### config.mk
export PLATFORM = ihp-sg13g2
export DESIGN_NAME = spi_target_regbank_flat
export DESIGN_NICKNAME = d
export VERILOG_FILES = /design/src/rtl/spi_pkg.sv /design/src/rtl/spi_target_regbank_if.sv /design/src/rtl/spi_bit_shifter.sv /design/src/rtl/spi_target_regbank.sv /design/src/flat_wrapper.sv
export SDC_FILE = /design/constraint.sdc
export NUM_CORES = 1
export LEC_CHECK = 0
export BUFFER_PORTS_ARGS = -buffer_cell sg13g2_buf_2
export CORE_MARGIN = 20
export CORE_UTILIZATION = 62
export DETAILED_ROUTE_END_ITERATION = 12
export PLACE_DENSITY_LB_ADDON = 0.08
export SYNTH_ARGS = -nofsm -noshare
export SYNTH_HDL_FRONTEND = slang
export SYNTH_SLANG_ARGS = --single-unit
### constraint.sdc
create_clock -name clk -period 2 [get_ports clk]
set_clock_uncertainty 0.2 [all_clocks]
set_input_delay 0.1 -clock clk [delete_from_list [all_inputs] [get_ports clk]]
set_output_delay 0.1 -clock clk [all_outputs]
set_load 0.01 [all_outputs]
### src/rtl/spi_pkg.sv
// Shared types and constants for the SPI responder: FSM states, frame field widths, address decode.
// Latency: n/a (types and pure functions only).
// Backpressure: n/a.
package spi_pkg;

    typedef enum logic [2:0] {
        ST_IDLE,
        ST_ADDR,
        ST_WDATA,
        ST_COMMIT,
        ST_RREADY,
        ST_RDATA,
        ST_DONE
    } spi_tgt_state_e;

    localparam logic SPI_CMD_WRITE = 1'b1;
    localparam int   SPI_ADDR_BITS = 8;
    localparam int   SPI_DATA_BITS = 8;

    // Where an 8-bit frame address lands: inside the bank, on the ID register, or nowhere.
    typedef struct packed {
        logic in_bank;
        logic is_id;
    } spi_addr_class_t;

    function automatic spi_addr_class_t spi_classify(
        input logic [SPI_ADDR_BITS-1:0] addr,
        input int                       depth,
        input logic [SPI_ADDR_BITS-1:0] id_addr
    );
        spi_addr_class_t c;
        c.in_bank = ({24'd0, addr} < depth);
        c.is_id   = (addr == id_addr);
        return c;
    endfunction

endpackage

### src/rtl/spi_target_regbank_if.sv
// Serial link between an SPI initiator and the register-bank responder.
// Latency: n/a (wires only).
// Backpressure: none; the responder paces reads with ready/op_done.
interface spi_target_regbank_if;

    logic cs_n;
    logic mosi;
    logic miso;
    logic ready;
    logic op_done;
    logic range_err;

    modport master (
        output cs_n,
        output mosi,
        input  miso,
        input  ready,
        input  op_done,
        input  range_err
    );

    modport slave (
        input  cs_n,
        input  mosi,
        output miso,
        output ready,
        output op_done,
        output range_err
    );

endinterface

### src/rtl/spi_bit_shifter.sv
// 8-bit LSB-first shift register with parallel load and a 3-bit bit counter flagging the 8th bit.
// Latency: one bit per enabled clk edge; load takes effect on the next edge.
// Backpressure: none; caller gates shift_en.
module spi_bit_shifter
    import spi_pkg::*;
(
    input  logic                     clk,
    input  logic                     rst_n,
    input  logic                     clr,
    input  logic                     load,
    input  logic [SPI_DATA_BITS-1:0] load_dat,
    input  logic                     shift_en,
    input  logic                     shift_in,
    output logic [SPI_DATA_BITS-1:0] q,
    output logic                     last
);

    logic [2:0] cnt;

    // New bits enter at the MSB so the first received bit ends up in bit 0.
    always_ff @(posedge clk) begin
        if (!rst_n) begin
            q   <= '0;
            cnt <= '0;
        end else if (clr) begin
            cnt <= '0;
        end else if (load) begin
            q   <= load_dat;
            cnt <= '0;
        end else if (shift_en) begin
            q   <= {shift_in, q[SPI_DATA_BITS-1:1]};
            cnt <= cnt + 3'd1;
        end
    end

    assign last = (cnt == 3'd7);

endmodule

### src/rtl/spi_target_regbank.sv
// SPI frame responder: decodes cmd/addr/data on mosi, commits writes to a register bank, serialises reads on miso.
// Latency: write commits 17 edges after the command bit; read data starts 10 cycles after it.
// Backpressure: none; cs_n high mid-frame aborts the frame and returns to idle.
module spi_target_regbank
    import spi_pkg::*;
#(
    parameter int                       DEPTH    = 32,
    parameter logic [SPI_ADDR_BITS-1:0] ID_ADDR  = 8'hFF,
    parameter logic [SPI_DATA_BITS-1:0] ID_VALUE = 8'hA5
) (
    input  logic                 clk,
    input  logic                 rst_n,
    spi_target_regbank_if.slave  bus
);

    localparam int AW = (DEPTH > 1) ? $clog2(DEPTH) : 1;

    spi_tgt_state_e state;
    spi_tgt_state_e state_nxt;

    logic                     cmd_wr;
    logic                     cmd_cap;
    logic                     cnt_clr;
    logic                     addr_shift;
    logic                     dat_shift;
    logic                     dat_shift_in;
    logic                     dat_load;
    logic                     commit_en;
    logic                     rd_err;
    logic                     range_err_q;
    logic                     addr_last;
    logic                     dat_last;
    logic [SPI_ADDR_BITS-1:0] addr_q;
    logic [SPI_ADDR_BITS-1:0] addr_full;
    logic [SPI_DATA_BITS-1:0] dat_q;
    logic [SPI_DATA_BITS-1:0] rd_val;
    spi_addr_class_t          rd_cls;
    spi_addr_class_t          wr_cls;

    logic [SPI_DATA_BITS-1:0] bank [DEPTH];

    spi_bit_shifter u_addr_shifter (
        .clk      (clk),
        .rst_n    (rst_n),
        .clr      (cnt_clr),
        .load     (1'b0),
        .load_dat ('0),
        .shift_en (addr_shift),
        .shift_in (bus.mosi),
        .q        (addr_q),
        .last     (addr_last)
    );

    // Write data and read data never overlap within a frame, so one shifter serves both.
    spi_bit_shifter u_dat_shifter (
        .clk      (clk),
        .rst_n    (rst_n),
        .clr      (cnt_clr),
        .load     (dat_load),
        .load_dat (rd_val),
        .shift_en (dat_shift),
        .shift_in (dat_shift_in),
        .q        (dat_q),
        .last     (dat_last)
    );

    // The read decode runs on the edge that samples address bit 7, before it lands in addr_q.
    assign addr_full    = {bus.mosi, addr_q[SPI_ADDR_BITS-1:1]};
    assign rd_cls       = spi_classify(addr_full, DEPTH, ID_ADDR);
    assign wr_cls       = spi_classify(addr_q, DEPTH, ID_ADDR);
    assign dat_shift_in = (state == ST_WDATA) ? bus.mosi : 1'b0;

    always_comb begin
        rd_val = 8'hFF;
        if (rd_cls.in_bank) begin
            rd_val = bank[addr_full[AW-1:0]];
        end else if (rd_cls.is_id) begin
            rd_val = ID_VALUE;
        end
    end

    always_ff @(posedge clk) begin
        if (!rst_n) begin
            state <= ST_IDLE;
        end else begin
            state <= state_nxt;
        end
    end

    always_comb begin
        state_nxt  = state;
        cmd_cap    = 1'b0;
        cnt_clr    = 1'b0;
        addr_shift = 1'b0;
        dat_shift  = 1'b0;
        dat_load   = 1'b0;
        commit_en  = 1'b0;
        rd_err     = 1'b0;
        case (state)
            // DONE behaves like IDLE so a new command bit can arrive with no gap.
            ST_IDLE, ST_DONE: begin
                cnt_clr = 1'b1;
                if (!bus.cs_n) begin
                    cmd_cap   = 1'b1;
                    state_nxt = ST_ADDR;
                end else begin
                    state_nxt = ST_IDLE;
                end
            end
            ST_ADDR: begin
                if (bus.cs_n) begin
                    state_nxt = ST_IDLE;
                end else begin
                    addr_shift = 1'b1;
                    if (addr_last) begin
                        if (cmd_wr) begin
                            state_nxt = ST_WDATA;
                        end else begin
                            dat_load  = 1'b1;
                            rd_err    = !rd_cls.in_bank && !rd_cls.is_id;
                            state_nxt = ST_RREADY;
                        end
                    end
                end
            end
            ST_WDATA: begin
                if (bus.cs_n) begin
                    state_nxt = ST_IDLE;
                end else begin
                    dat_shift = 1'b1;
                    if (dat_last) begin
                        state_nxt = ST_COMMIT;
                    end
                end
            end
            ST_COMMIT: begin
                if (bus.cs_n) begin
                    state_nxt = ST_IDLE;
                end else begin
                    commit_en = 1'b1;
                    state_nxt = ST_DONE;
                end
            end
            ST_RREADY: begin
                state_nxt = bus.cs_n ? ST_IDLE : ST_RDATA;
            end
            ST_RDATA: begin
                if (bus.cs_n) begin
                    state_nxt = ST_IDLE;
                end else begin
                    dat_shift = 1'b1;
                    if (dat_last) begin
                        state_nxt = ST_DONE;
                    end
                end
            end
            default: begin
                state_nxt = ST_IDLE;
            end
        endcase
    end

    always_ff @(posedge clk) begin
        if (!rst_n) begin
            cmd_wr <= 1'b0;
        end else if (cmd_cap) begin
            cmd_wr <= (bus.mosi == SPI_CMD_WRITE);
        end
    end

    // Bank contents survive reset; only the write strobe is held off while reset is asserted.
    always_ff @(posedge clk) begin
        if (rst_n && commit_en && wr_cls.in_bank) begin
            bank[addr_q[AW-1:0]] <= dat_q;
        end
    end

    always_ff @(posedge clk) begin
        if (!rst_n) begin
            range_err_q <= 1'b0;
        end else if (rd_err || (commit_en && !wr_cls.in_bank && !wr_cls.is_id)) begin
            range_err_q <= 1'b1;
        end
    end

    assign bus.ready     = (state == ST_RREADY);
    assign bus.op_done   = (state == ST_DONE);
    assign bus.miso      = (state == ST_RDATA) && dat_q[0];
    assign bus.range_err = range_err_q;

endmodule

### src/flat_wrapper.sv
// flat-port wrapper written by rule: the top's interface ports become plain ports
module spi_target_regbank_flat import spi_pkg::*;
#(
    parameter int                       DEPTH    = 32,
    parameter logic [SPI_ADDR_BITS-1:0] ID_ADDR  = 8'hFF,
    parameter logic [SPI_DATA_BITS-1:0] ID_VALUE = 8'hA5
)
  (clk, rst_n, bus_cs_n, bus_mosi, bus_miso, bus_ready, bus_op_done, bus_range_err);
  spi_target_regbank_if bus_i ();
  input  logic clk;
  input  logic rst_n;
  input wire logic [$bits(bus_i.cs_n)-1:0] bus_cs_n;
  input wire logic [$bits(bus_i.mosi)-1:0] bus_mosi;
  output wire logic [$bits(bus_i.miso)-1:0] bus_miso;
  output wire logic [$bits(bus_i.ready)-1:0] bus_ready;
  output wire logic [$bits(bus_i.op_done)-1:0] bus_op_done;
  output wire logic [$bits(bus_i.range_err)-1:0] bus_range_err;
  assign bus_i.cs_n = bus_cs_n;
  assign bus_i.mosi = bus_mosi;
  assign bus_miso = bus_i.miso;
  assign bus_ready = bus_i.ready;
  assign bus_op_done = bus_i.op_done;
  assign bus_range_err = bus_i.range_err;
  spi_target_regbank #(.DEPTH(DEPTH), .ID_ADDR(ID_ADDR), .ID_VALUE(ID_VALUE)) u_core (.clk(clk), .rst_n(rst_n), .bus(bus_i));
endmodule
### ihp-sg13g2_excerpts/config.mk
# From ihp-sg13g2/config.mk (excerpt)
# The design's config.mk overrides what is set with ?=.
export DONT_USE_CELLS += \
sg13g2_lgcp_1 \
sg13g2_sighold \
sg13g2_slgcp_1 \
sg13g2_dfrbp_2
export MIN_ROUTING_LAYER    ?= Metal2
export MAX_ROUTING_LAYER    ?= Metal5
### ihp-sg13g2_excerpts/tech.lef
# From ihp-sg13g2/lef/sg13g2_tech.lef (excerpt)
LAYER Metal2
  TYPE ROUTING ;
  DIRECTION VERTICAL ;
  PITCH 0.48 ;
  WIDTH 0.20 ;
END Metal2
LAYER Metal3
  TYPE ROUTING ;
  DIRECTION HORIZONTAL ;
  PITCH 0.42 ;
  WIDTH 0.20 ;
END Metal3
LAYER Metal4
  TYPE ROUTING ;
  DIRECTION VERTICAL ;
  PITCH 0.48 ;
  WIDTH 0.20 ;
END Metal4
LAYER Metal5
  TYPE ROUTING ;
  DIRECTION HORIZONTAL ;
  PITCH 0.42 ;
  WIDTH 0.20 ;
END Metal5
# From ihp-sg13g2/lef/sg13g2_stdcell.lef (excerpt)
SITE CoreSite
  CLASS CORE ;
  SIZE 0.48 BY 3.78 ;
END CoreSite
### ihp-sg13g2_excerpts/setRC.tcl
# From ihp-sg13g2/setRC.tcl (excerpt)
# Resistance in kohm and capacitance in pF, per um of wire. Final timing uses extracted values instead.
set_layer_rc -layer Metal2 -resistance 2.53519E-03 -capacitance 1.69121E-04
set_layer_rc -layer Metal3 -resistance 1.54329E-03 -capacitance 1.82832E-04
set_layer_rc -layer Metal4 -resistance 6.31424E-04 -capacitance 1.66454E-04
set_layer_rc -layer Metal5 -resistance 6.84051E-04 -capacitance 8.57431E-05
set_wire_rc -signal -resistance 2.07259E-03 -capacitance 1.73072E-04
set_wire_rc -clock -resistance 2.48603E-03 -capacitance 1.44812E-04
### ihp-sg13g2_excerpts/cells.lib
/* An excerpt, not the whole library; the values are those that the flow read. It holds, for a
   selection of cell families, the type with the most instances after synthesis of the first run. It
   also covers part of the worst setup path after layout of the first run. Delay tables are given
   for some arcs of that path, cut to the rows and columns near its slews and loads. Of an arc's
   conditions, only those that set its delay on the path are kept. Everything else is left out. */
/* ihp-sg13g2/lib/sg13g2_stdcell_typ_1p20V_25C.lib */
library (sg13g2_stdcell_typ_1p20V_25C) {
  delay_model : table_lookup;
  capacitive_load_unit (1,pf);
  leakage_power_unit : "1pW";
  time_unit : "1ns";
  voltage_unit : "1V";
  nom_temperature : 25;
  nom_voltage : 1.2;
  operating_conditions (sg13g2_stdcell_typ_1p20V_25C) {
    process : 1;
    temperature : 25;
    voltage : 1.2;
  }
  lu_table_template (TIMING_DELAY_7x7ds1) {
    variable_1 : input_net_transition;
    variable_2 : total_output_net_capacitance;
  }
  cell (sg13g2_buf_1) {
    area : 7.2576;
    cell_leakage_power : 110.317;
    pin (X) {
      direction : "output";
      function : "A";
    }
    pin (A) {
      direction : "input";
      capacitance : 0.00226339;
      rise_capacitance : 0.00229273;
      fall_capacitance : 0.00223405;
    }
  }
  cell (sg13g2_buf_2) {
    area : 9.072;
    pin (X) {
      direction : "output";
      function : "A";
      timing () {
        related_pin : "A";
        timing_sense : positive_unate;
        timing_type : combinational;
        cell_rise (TIMING_DELAY_7x7ds1) {
          index_1 ("0.0186, 0.0966");
          index_2 ("0.0468, 0.078, 0.1296, 0.216");
          values ( \
            "0.126202, 0.169967, 0.241918, 0.362315", \
            "0.164723, 0.20844, 0.280341, 0.400506" \
          );
        }
      }
    }
    pin (A) {
      direction : "input";
      capacitance : 0.00261926;
      rise_capacitance : 0.002663;
      fall_capacitance : 0.00257552;
    }
  }
  cell (sg13g2_dfrbpq_1) {
    area : 48.9888;
    cell_leakage_power : 510.516;
    pin (Q) {
      direction : "output";
      function : "IQ";
    }
    pin (CLK) {
      direction : "input";
      capacitance : 0.00276968;
      rise_capacitance : 0.00296935;
      fall_capacitance : 0.00253673;
    }
    pin (D) {
      direction : "input";
      capacitance : 0.00141962;
      rise_capacitance : 0.00140953;
      fall_capacitance : 0.00142972;
    }
    pin (RESET_B) {
      direction : "input";
      capacitance : 0.00508666;
      rise_capacitance : 0.00509659;
      fall_capacitance : 0.00507838;
    }
    ff (IQ,IQN) {
      clear : "RESET_B'";
      clocked_on : "CLK";
      next_state : "D";
    }
  }
  cell (sg13g2_mux2_1) {
    area : 18.144;
    cell_leakage_power : 246.339;
    pin (X) {
      direction : "output";
      function : "(!S*A0)+(S*A1)";
      timing () {
        related_pin : "S";
        timing_sense : negative_unate;
        timing_type : combinational;
        when : "(A0 * !A1)";
        cell_fall (TIMING_DELAY_7x7ds1) {
          index_1 ("0.174, 0.3294");
          index_2 ("0.001, 0.0234");
          values ( \
            "0.193266, 0.259153", \
            "0.223782, 0.289763" \
          );
        }
      }
    }
    pin (A0) {
      direction : "input";
      capacitance : 0.00278055;
      rise_capacitance : 0.00282301;
      fall_capacitance : 0.00273808;
    }
    pin (A1) {
      direction : "input";
      capacitance : 0.00288461;
      rise_capacitance : 0.0029269;
      fall_capacitance : 0.00284232;
    }
    pin (S) {
      direction : "input";
      capacitance : 0.00505031;
      rise_capacitance : 0.00509659;
      fall_capacitance : 0.00500403;
    }
  }
  cell (sg13g2_nand2_1) {
    area : 7.2576;
    cell_leakage_power : 81.2456;
    pin (Y) {
      direction : "output";
      function : "!(A*B)";
    }
    pin (A) {
      direction : "input";
      capacitance : 0.00288593;
      rise_capacitance : 0.00292764;
      fall_capacitance : 0.00284422;
    }
    pin (B) {
      direction : "input";
      capacitance : 0.00297812;
      rise_capacitance : 0.00309603;
      fall_capacitance : 0.0028602;
    }
  }
  cell (sg13g2_nand3_1) {
    area : 9.072;
    pin (Y) {
      direction : "output";
      function : "!(A*B*C)";
      timing () {
        related_pin : "C";
        timing_sense : negative_unate;
        timing_type : combinational;
        cell_fall (TIMING_DELAY_7x7ds1) {
          index_1 ("0.0186, 0.0966, 0.174");
          index_2 ("0.001, 0.0234, 0.039");
          values ( \
            "0.0571511, 0.192513, 0.285443", \
            "0.0828929, 0.223763, 0.317191", \
            "0.099889, 0.250183, 0.344842" \
          );
        }
      }
    }
    pin (A) {
      direction : "input";
      capacitance : 0.00287977;
      rise_capacitance : 0.00291574;
      fall_capacitance : 0.0028438;
    }
    pin (B) {
      direction : "input";
      capacitance : 0.00300949;
      rise_capacitance : 0.00311491;
      fall_capacitance : 0.00290407;
    }
    pin (C) {
      direction : "input";
      capacitance : 0.00297917;
      rise_capacitance : 0.00310025;
      fall_capacitance : 0.00285809;
    }
  }
  cell (sg13g2_nor2_1) {
    area : 7.2576;
    pin (Y) {
      direction : "output";
      function : "!(A+B)";
      timing () {
        related_pin : "B";
        timing_sense : negative_unate;
        timing_type : combinational;
        cell_rise (TIMING_DELAY_7x7ds1) {
          index_1 ("0.174, 0.3294");
          index_2 ("0.001, 0.0234, 0.039");
          values ( \
            "0.0706742, 0.236449, 0.327929", \
            "0.0875366, 0.294866, 0.395804" \
          );
        }
      }
    }
    pin (A) {
      direction : "input";
      capacitance : 0.00304068;
      rise_capacitance : 0.00301218;
      fall_capacitance : 0.00306918;
    }
    pin (B) {
      direction : "input";
      capacitance : 0.00291906;
      rise_capacitance : 0.00299277;
      fall_capacitance : 0.00284534;
    }
  }
  cell (sg13g2_nor2b_1) {
    area : 9.072;
    pin (Y) {
      direction : "output";
      function : "!(A+!B_N)";
      timing () {
        related_pin : "A";
        timing_sense : negative_unate;
        timing_type : combinational;
        cell_rise (TIMING_DELAY_7x7ds1) {
          index_1 ("0.0186, 0.0966");
          index_2 ("0.001, 0.0234");
          values ( \
            "0.035322, 0.168088", \
            "0.0582541, 0.20336" \
          );
        }
      }
    }
    pin (A) {
      direction : "input";
      capacitance : 0.00292348;
      rise_capacitance : 0.00299738;
      fall_capacitance : 0.00284958;
    }
    pin (B_N) {
      direction : "input";
      capacitance : 0.00226593;
      rise_capacitance : 0.00229613;
      fall_capacitance : 0.00223574;
    }
  }
}
; ---- Use of the excerpt's cells after synthesis of the first run
[synth_cell_usage]
columns = lib_cell, n, total_area_um2
row1 = dfrbpq_1, 288, 14108.8
row2 = mux2_1, 276, 5007.7
row3 = buf_1, 59, 428.2
row4 = nand2_1, 53, 384.7
row5 = nor2_1, 34, 246.8
row6 = buf_2, 30, 272.2
row7 = nand3_1, 23, 208.7
row8 = nor2b_1, 17, 154.2
row9 = other types (25), 244, 4240.0
row10 = all cells, 1024, 25051.1

; ---- Worst setup path after layout of the first run, arc by arc
; With extracted wires. A load is pins plus wire; the timer also models wire resistance, so a delay can differ from the table's value at that load.
[layout_launch]
path_kind = input -> register
port_arrival_ns = 0.1000
[layout_arcs]
columns = lib_cell, pins, edge_in_out, input_wire_delay_ns, input_transition_ns, load_pF, cell_delay_ns
row1 = dlygate4sd3_1, A to X, fall to fall, 0.0000, 0.0001, 0.0051, 0.3630
row2 = buf_2, A to X, fall to fall, 0.0001, 0.0427, 0.0376, 0.1215
row3 = nor2b_1, A to Y, fall to rise, 0.0006, 0.0699, 0.0107, 0.1116
row4 = nand4_1, C to Y, rise to fall, 0.0001, 0.1097, 0.0207, 0.2689
row5 = nor2_2, B to Y, fall to rise, 0.0006, 0.2537, 0.0123, 0.1270
row6 = nand3_1, C to Y, rise to fall, 0.0001, 0.1039, 0.0249, 0.2349
row7 = nor2_1, B to Y, fall to rise, 0.0004, 0.2322, 0.0047, 0.1068
row8 = buf_2, A to X, rise to rise, 0.0000, 0.0893, 0.0841, 0.2113
row9 = mux2_1, S to X, rise to fall, 0.0027, 0.1771, 0.0055, 0.2072
[layout_path_end]
arrival_time_ns = 1.8568
required_ns = 1.9854
path_slack_ns = 0.1286

==> key figures, run 1 <==
Pwr
  – Sequential Power Share: 60.8%
  – Combinational power share: 1.0%
  – Clk network pwr share: 38.2%
  – Max VDD drop: 0.0110 V
  – Pint: 0.0111 W
  – Power density cells: 436 mW/mm²
  – Sw frac: 13.9%
  – P_sw: 0.00179 W
  – Leak: 838 nW

CTS
  – Post-CTS Setup Bufs: 0
  – CTS buffer count: 45
  – Max H-tree Level: 3
  – Clock slew at reported path FFs: 0.02 ns
  – CTS Sinks: 288
  – Max Root-Sink Buffers: 3
  – CTS tree: done
  – CTS root buf: buf_8
  – Worst-skew pair later-pin latency: 0.31 ns

Timing
  – Hold_ws: 0.114 ns
  – Final number of setup-violating endpoints: 0
  – Max Freq: 534 MHz
  – RSZ-0062 raised after global routing: no
  – Final critical-path required period: 1.87 ns
  – Rel. slew slack: 86.0%
  – TNS Setup: 0 ns
  – Final-report max-slew violation count: 0
  – Tcrit/Tclk final: 93.6%
  – Worst Tran Pin Value: 0.351 ns
  – Count of final hold-check violations: 0
  – Max-fanout violation count: 0

Finish
  – Fillers: 1473
  – Most frequent cells in the layout: 288 x dfrbpq_1, 288 x tiehi, 276 x mux2_1, 99 x buf_1, 60 x mux4_1
  – Share of cells above drive strength 1: 7.77%
  – # nets final: 1405
  – Inserted Diodes: 0
  – Area Overhead vs Synth: 17.6%
  – Finished Layout Cells: 1403
  – Fin util: 74.7%

Synth
  – Syn. warnings: 1
  – Syn Std Cell Area: 0.0251 mm²
  – Mean post-synth cell area: 24.5 µm²
  – Top cell type's share of synthesized area: 56.3%
  – Cell taking the most area after synthesis: dfrbpq_1
  – Post-synthesis sequential area ratio: 56.3%
  – Leading post-synthesis cells by cell area: dfrbpq_1 56%, mux2_1 20%, mux4_1 9.1%
  – Post-synthesis cell type count: 33
  – Cells after synthesis: 1024
  – Register bit total from synthesis: 288

Detailed routing
  – Antenna Violating Nets Remaining: 0
  – Detailed Route Iter0 Violations: 437
  – Vias/cell: 6.14
  – Vias post-DR: 8612
  – DRC viols: 0
  – Routed wire per std cell: 32.9 µm
  – First-pass detailed-route iteration total: 4
  – Routed wire length: 46200 µm

Global route
  – Total GRT Usage: 10.5%
  – Largest net degree at the start of global routing: 9
  – Total global routing overflow: 0
  – First-pass GRT wire length: 68900 µm
  – Vias in the first global route: 9145
  – Initial antenna violation count: 0

Status
  – Run status: finished, final reports clean

Critical path
  – Worst r2r src: u_core.state[0]
  – Crit path launch: bus_cs_n
  – Worst setup EP type: flip-flop
  – Worst EP arrival: 1.86 ns
  – Crit start category: input port
  – Crit Path Category: input port to flip-flop
  – Required @ worst endpoint: 1.99 ns
  – Worst R2R Setup Slack: 0.14 ns
  – Worst Path Max Fanout: 8

Min path
  – Hold Path Class: flip-flop to flip-flop
  – Min-Delay Startpoint: u_core.bank[11][6]

Floorplanning
  – Die ar.: 0.0581 mm²
  – Initial core utilization: 63.5%
  – Row cnt: 52
  – Ports: 8
  – Core Box Area: 0.0394 mm²
  – Well Taps: 0
  – Chip height: 241 µm
  – Die width: 241 µm

Place
  – # port buffers: 7
  – Placed cell count: 1350
  – HPWL after detailed placement: 34100 µm
  – Placer Congestion: 0.491

Run
  – Max cap viols: 0
-- power groups by stage --
stage / Sequential, W / Clock, W / Combinational (W)
2_1_floorplan: 0.00788 / 0 / 0.000104
3_3_place_gp: 0.00788 / 0 / 0.000110
3_5_place_dp: 0.00788 / 0 / 0.000110
4_1_cts: 0.00782 / 0.00492 / 0.000115
5_1_grt: 0.00782 / 0.00510 / 0.000148
6_report: 0.00782 / 0.00491 / 0.000128
-- per-layer routing --
layer	global-route usage [%]	vias up	routed length, µm
Metal5	0	-	0
Metal4	0.398	0	1640
Metal3	16.8	198	20700
Metal2	25.7	3992	23800
Metal1	-	4422	-
-- metrics by stage --
step / total power [W] / setup slack (ns) / cell area (µm²)
2_1_floorplan: 0.00798 / 0.417 / 27100
3_3_place_gp: 0.00799 / 0.164 / 27400
3_5_place_dp: 0.00799 / 0.104 / 27400
4_1_cts: 0.0128 / 0.104 / 29400
5_1_grt: 0.0131 / 0.000340 / 29400
6_report: 0.0129 / 0.129 / 29400
-- what timing repair did --
action | in CTS | in global routing
hold buffers | 4 | 0
gates resized for setup | 0 | 1
endpoints found under the hold margin | 11 | 0
endpoints found under the setup margin | 0 | 6
-- state kept, by name, indices dropped and copies added (netlist names), named ones only --
| register | count |
|---|---|
| u_core.u_dat_shifter.cnt | 3 |
| u_core.u_addr_shifter.q | 8 |
| u_core.cmd_wr | 1 |
| u_core.bank | 256 |
| u_core.u_dat_shifter.q | 8 |
| u_core.bus.range_err | 1 |
| u_core.state | 3 |
| u_core.u_addr_shifter.cnt | 3 |
-- cell families (layout without fill, tap and decap cells) --
family,count (synthesis),in the layout,share of synthesized area [%]
AOI/OAI and AO/OA,53,53,2.08
xor gates and xnor gates,6,6,0.348
other,1,288,0.0290
and+or+nand+nor,218,218,7.73
buffers and inverters,122,214,4.38
muxes,336,336,29.1
DFF,288,288,56.3
-- cells in the mapped netlist --
cell,count
tiehi,1
nor2b_2,2
nand3b_1,2
a22oi_1,8
xor2_1,3
buf_4,20
and4_1,1
nand2_1,53
buf_2,30
o21ai_1,19
inv_1,11
a21o_1,1
nor2_2,2
dfrbpq_1,288
nor2_1,34
a221oi_1,4
and3_1,6
nand3_1,23
buf_8,2
nor2b_1,17
nand4_1,13
nand2b_1,24
buf_1,59
or3_1,2
mux2_1,276
nor4_1,2
and2_1,14
xnor2_1,3
nor3_1,13
or2_1,5
a21oi_1,21
mux4_1,60
nor3_2,5
-- area by class of cell --
cell class              count  area [µm²]  share of cell area [%]
multi-input cells         613        9840                    33.4
inverters                  11        59.9                   0.203
tie cells                 288        2090                    7.10
flip-flops and latches    288       14100                    47.9
clock buffers              49        2030                    6.88
repair buffers            154        1330                    4.50
-- worst paths after layout --
kind	cells after the start	endpoint
worst max-delay path	9	u_core.bank[11][1]
worst min-delay path	1	u_core.bank[11][6]
worst max register to register	7	u_core.bank[11][1]
worst min register to register	1	u_core.bank[11][6]
-- critical path: stages --
cell and delay, ns:
dlygate4sd3_1 0.36, buf_2 0.12, nor2b_1 0.11, nand4_1 0.27
nor2_2 0.13, nand3_1 0.23, nor2_1 0.11, buf_2 0.21
mux2_1 0.21
Note: power is estimated with default switching activity, not from simulation.
==> inputs of run 2 (changes only) <==
--- a/config.mk
+++ b/config.mk
@@ -10,6 +10,7 @@
 export CORE_UTILIZATION = 62
 export DETAILED_ROUTE_END_ITERATION = 12
 export PLACE_DENSITY_LB_ADDON = 0.08
+export SETUP_SLACK_MARGIN = 0.2
 export SYNTH_ARGS = -nofsm -noshare
 export SYNTH_HDL_FRONTEND = slang
 export SYNTH_SLANG_ARGS = --single-unit
==> key figures, run 2 (same netlist as run 1, synthesis figures left out) <==
Global route
  – Initial antenna violation count: 0
  – First-pass GRT wire length: 68900 µm
  – Total global routing overflow: 0
  – Vias in the first global route: 9154
  – Total GRT Usage: 10.5%
  – Largest net degree at the start of global routing: 9

Finish
  – Fillers: 1464
  – Share of cells above drive strength 1: 8.52%
  – Area Overhead vs Synth: 18.0%
  – Max reg flops: 256
  – # nets final: 1410
  – Most frequent cells in the layout: 288 x tiehi, 287 x dfrbpq_1, 276 x mux2_1, 96 x buf_1, 60 x mux4_1
  – Most common cell after layout, fill and taps aside: tiehi
  – Inserted Diodes: 0

Place
  – # port buffers: 7
  – HPWL after detailed placement: 34100 µm
  – Placer Congestion: 0.491

Floorplanning
  – Die ar.: 0.0581 mm²
  – Ports: 8
  – Row cnt: 52
  – Well Taps: 0
  – Initial core utilization: 63.5%
  – Chip height: 241 µm
  – Die width: 241 µm
  – Core Box Area: 0.0394 mm²

CTS
  – Clock slew at reported path FFs: 0.03 ns
  – CTS buffer count: 45
  – Max H-tree Level: 3
  – Worst-skew pair later-pin latency: 0.30 ns
  – Max Root-Sink Buffers: 3
  – CTS root buf: buf_8
  – CTS tree: done
  – CTS Sinks: 288

Status
  – Run status: finished, final reports clean

Critical path
  – Worst EP arrival: 1.73 ns
  – Worst Path Max Fanout: 8
  – RR Endpoint: u_core.bank[20][6]
  – Worst setup EP type: flip-flop
  – Worst Reg-to-Reg Cells: 8
  – Required @ worst endpoint: 1.98 ns
  – Worst R2R Setup Slack: 0.27 ns
  – Crit start category: input port
  – Crit Path Category: input port to flip-flop
  – Worst r2r src: u_core.state[0]

Pwr
  – Max VDD drop: 0.0110 V
  – Combinational power share: 1.0%
  – Pint: 0.0111 W
  – Clk network pwr share: 38.2%
  – Sw frac: 14.0%
  – P_sw: 0.00180 W
  – Power density cells: 435 mW/mm²
  – Sequential Power Share: 60.8%
  – Leak: 834 nW
  – Power Total: 0.0129 W

Detailed routing
  – Routed wire per std cell: 33.0 µm
  – Metal4 wire len: 1870 µm
  – Vias post-DR: 8718
  – Antenna Violating Nets Remaining: 0
  – DRC viols: 0
  – Routed wire length: 46400 µm
  – DR top layer: Metal5
  – Wl on Metal2: 23700 µm
  – Vias/cell: 6.19
  – First-pass detailed-route iteration total: 4
  – Detailed Route Iter0 Violations: 472
  – Metal3 routed WL: 20900 µm

Timing
  – Max Freq: 573 MHz
  – Tcrit/Tclk final: 87.3%
  – Hold_ws: 0.114 ns
  – Rel. slew slack: 86.1%
  – Count of final hold-check violations: 0
  – TNS Setup: 0 ns
  – Max-fanout violation count: 0
  – Final critical-path required period: 1.75 ns
  – Final number of setup-violating endpoints: 0
  – Worst Tran Pin Value: 0.350 ns
  – RSZ-0062 raised after global routing: yes
  – Final-report max-slew violation count: 0

Min path
  – Min-Delay Startpoint: u_core.bank[31][2]
  – Hold Crit Depth: 1
  – Hold Path Class: flip-flop to flip-flop
  – Hold path endpoint: u_core.bank[31][2]

Run
  – Max cap viols: 0
-- run 2: worst max-delay path by stage --
stage	from	endpoint	slack [ns]	depth (start not counted)
after global placement	u_core.state[0]	u_core.bank[9][6]	0.16	7
after detailed placement	u_core.state[0]	u_core.bank[9][6]	0.10	7
after global routing	u_core.state[0]	u_core.bank[13][4]	0.17	8
after floorplan	u_core.state[0]	u_core.bank[23][0]	0.42	10
after CTS	u_core.state[0]	u_core.bank[9][7]	0.22	8
final	bus_cs_n	u_core.bank[20][6]	0.25	10
-- run 2: cell type report --
class	instances	area [µm²]	area share, %
Clock buffer	49	2030	6.85
Inverter	11	59.9	0.203
Multi-Input combinational cell	613	9840	33.3
Sequential cell	288	14100	47.7
Tie cell	288	2090	7.07
Timing Repair Buffer	159	1440	4.85
-- run 2: critical path, cell delays in order --
cell	delay (ns)
dlygate4sd3_1	0.36
buf_2	0.13
nor2b_2	0.08
nand4_1	0.14
buf_4	0.12
or2_2	0.17
nor3_2	0.14
nand2_1	0.10
buf_2	0.20
mux2_1	0.19
-- run 2: layer usage --
metal / global-route usage, % / up-vias
Metal1: - / 4425
Metal3: 16.8 / 224
Metal2: 25.7 / 4067
Metal5: 0 / -
Metal4: 0.398 / 2
-- run 2: through the flow --
stage | area [µm²] | std cells | worst slack (ns) | util, %
floorplan | 27100 | 1311 | 0.417 | -
global placement | 27400 | 1350 | 0.164 | 69.4
detailed placement | 27400 | 1350 | 0.104 | 69.4
CTS | 29500 | 1404 | 0.219 | 74.7
global route | 29600 | 1408 | 0.170 | 75.0
finish | 29600 | 1408 | 0.254 | 75.0
-- run 2: timing repair --
item                                   in CTS  in global routing
endpoints found under the hold margin      11                  0
pin swaps                                   1                  5
setup endpoints to repair                 148                172
gates resized for setup                     0                 15
hold buffers                                4                  0
setup buffers                               1                  4
-- run 2: power groups by stage --
stage	sequential [W]	combinational (W)	clock [W]
after detailed placement	0.00788	0.000110	0
after floorplan	0.00788	0.000104	0
after CTS	0.00782	0.000115	0.00492
final	0.00782	0.000129	0.00491
after global placement	0.00788	0.000110	0
after global routing	0.00782	0.000148	0.00510
==> inputs of run 3 (changes only) <==
--- a/config.mk
+++ b/config.mk
@@ -5,10 +5,11 @@
 export SDC_FILE = /design/constraint.sdc
 export NUM_CORES = 1
 export LEC_CHECK = 0
-export BUFFER_PORTS_ARGS = -buffer_cell sg13g2_buf_2
+export ABC_AREA = 1
 export CORE_MARGIN = 20
 export CORE_UTILIZATION = 62
 export DETAILED_ROUTE_END_ITERATION = 12
+export DONT_BUFFER_PORTS = 1
 export PLACE_DENSITY_LB_ADDON = 0.08
 export SETUP_SLACK_MARGIN = 0.2
 export SYNTH_ARGS = -nofsm -noshare
==> key figures, run 3 <==
Global route
  – First-pass GRT wire length: 81300 µm
  – Initial antenna violation count: 0
  – Largest net degree at the start of global routing: 14
  – Total global routing overflow: 0
  – Vias in the first global route: 12.1k
  – Total GRT Usage: 11.4%

Detailed routing
  – Antenna Violating Nets Remaining: 0
  – Routed wire length: 52700 µm
  – DRC viols: 0
  – Routed wire per std cell: 25.1 µm
  – Vias/cell: 5.99
  – Detailed Route Iter0 Violations: 836
  – Vias post-DR: 12.6k
  – First-pass detailed-route iteration total: 4

Timing
  – Final number of setup-violating endpoints: 0
  – Count of final hold-check violations: 0
  – Final critical-path required period: 1.76 ns
  – Max Freq: 568 MHz
  – Max-fanout violation count: 0
  – Tcrit/Tclk final: 88.0%
  – TNS Setup: 0 ns
  – Worst setup margin: 0.241 ns
  – Rel. slew slack: 87.5%
  – Worst Tran Pin Value: 0.313 ns
  – RSZ-0062 raised after global routing: yes
  – Final-report max-slew violation count: 0

Critical path
  – Worst setup EP type: flip-flop
  – Required @ worst endpoint: 1.98 ns
  – Worst Path Max Fanout: 8
  – Crit start category: flip-flop
  – Worst EP arrival: 1.74 ns
  – Crit Path Category: flip-flop to flip-flop

CTS
  – Clock slew at reported path FFs: 0.02 ns
  – CTS buffer count: 45
  – CTS Sinks: 288
  – CTS tree: done
  – CTS root buf: buf_8
  – Max Root-Sink Buffers: 3
  – Max H-tree Level: 3
  – Worst-skew pair later-pin latency: 0.31 ns

Place
  – Placer Congestion: 0.476
  – HPWL after detailed placement: 38900 µm
  – # port buffers: 0
  – Pre-CTS setup slack: 0.185 ns

Synth
  – Syn. warnings: 1
  – Most frequent cell after synthesis: nand2_1
  – Top cell type's share of synthesized area: 53.7%
  – Post-synthesis sequential area ratio: 53.7%
  – Register bit total from synthesis: 288
  – Synth cell count leaders: 409 x nand2_1, 333 x o21ai_1, 288 x dfrbpq_1
  – Post-synthesis cell type count: 29
  – Synth Flop Type: dfrbpq_1
  – Cell taking the most area after synthesis: dfrbpq_1
  – Leading post-synthesis cells by cell area: dfrbpq_1 54%, o21ai_1 12%, nand2_1 11%
  – Syn Std Cell Area: 0.0263 mm²
  – Cells after synthesis: 1667
  – Mean post-synth cell area: 15.7 µm²

Floorplanning
  – Initial core utilization: 63.8%
  – Die ar.: 0.0604 mm²
  – Chip height: 246 µm
  – Ports: 8
  – Die width: 246 µm
  – Core Box Area: 0.0412 mm²
  – Row cnt: 53
  – Well Taps: 0

Finish
  – Share of cells above drive strength 1: 7.09%
  – Most frequent cells in the layout: 409 x nand2_1, 333 x o21ai_1, 288 x tiehi, 287 x dfrbpq_1, 196 x nand3_1
  – Fin util: 74.1%
  – Max reg flops: 256
  – Inserted Diodes: 0
  – Area Overhead vs Synth: 16.2%
  – # nets final: 2103
  – Most common cell after layout, fill and taps aside: nand2_1

Status
  – Run status: finished, final reports clean

Pwr
  – Max VDD drop: 0.00983 V
  – Leak: 828 nW
  – Power density cells: 445 mW/mm²

Min path
  – Hold Path Class: input port to flip-flop

Run
  – Max cap viols: 0
run 3: changes by cell type after synthesis, moves of 15 or more:
cell / delta
o21ai_1: +314
nand3_1: +173
buf_4: +15
a21oi_1: +65
mux2_1: -276
mux4_1: -60
nand2_1: +356
inv_1: +72
run 3: logic make-up after synthesis:
group           count (synthesis)  share of synthesized area (%)
compound gates                425                           14.8
buf+inv                       245                           9.82
xor+xnor                        2                          0.111
flops                         288                           53.7
simple gates                  706                           21.5
other cells                     1                         0.0276
run 3: final cells by class:
type	count	area, µm²
fillers	1865	10600
repair buffers	254	2210
clock buffers	49	2030
flip-flops and latches	288	14100
multi-input cells	1133	9560
tie cells	288	2090
inverters	89	515
run 3: worst paths after layout:
| check | startpoint | to | slack, ns | depth (start not counted) |
|---|---|---|---|---|
| setup / recovery | u_core.u_addr_shifter.q[6] | u_core.bank[10][1] | 0.24 | 10 |
| hold / removal | rst_n | u_core.u_addr_shifter.q[7] | 0.06 | 3 |
| hold reg to reg | u_core.bank[29][4] | u_core.bank[29][4] | 0.08 | 2 |
| setup reg to reg | u_core.u_addr_shifter.q[6] | u_core.bank[10][1] | 0.24 | 10 |
run 3: per-stage QoR:
step	total power (W)	cells	cell area (µm²)	hold slack (ns)
6_report	0.0136	2101	30500	0.0556
5_1_grt	0.0138	2101	30500	0.0321
3_5_place_dp	0.00867	2025	28100	0.00119
4_1_cts	0.0136	2089	30300	0.00767
2_1_floorplan	0.00840	1954	28300	0.0107
3_3_place_gp	0.00866	2025	28100	-0.00279
run 3: timing repair:
item / 4_1_cts / 5_1_grt
pin swaps: 1 / 4
setup buffers: 7 / 10
setup endpoints to repair: 14 / 194
hold endpoints to repair: 33 / 0
resized for setup: 0 / 24
hold buffers: 8 / 0
run 3: per-layer routing:
| metal | vias to the layer above | part of all wire, % | routed length [µm] | track usage, % |
|---|---|---|---|---|
| Metal5 | - | 0.047 | 25 | 0 |
| Metal4 | 2 | 5.4 | 2870 | 0.137 |
| Metal3 | 442 | 44 | 23100 | 18.1 |
| Metal2 | 5825 | 51 | 26700 | 28.3 |
| Metal1 | 6320 | - | - | - |
run 3: where the power goes:
group	total, W	switching, W	internal (W)
logic	0.000768	0.000557	0.000211
clock network	0.00491	0.00169	0.00322
registers	0.00789	0.0000278	0.00786
total	0.0136	0.00227	0.0113
run 3: critical path: stages, from the launching register on:
cell and delay, ns:
dfrbpq_1 0.19, inv_1 0.08, nand3_1 0.14, nor4_2 0.11, buf_2 0.13, and2_1 0.12
buf_2 0.15, nand3_1 0.21, buf_1 0.19, nand2_1 0.08, o21ai_1 0.05
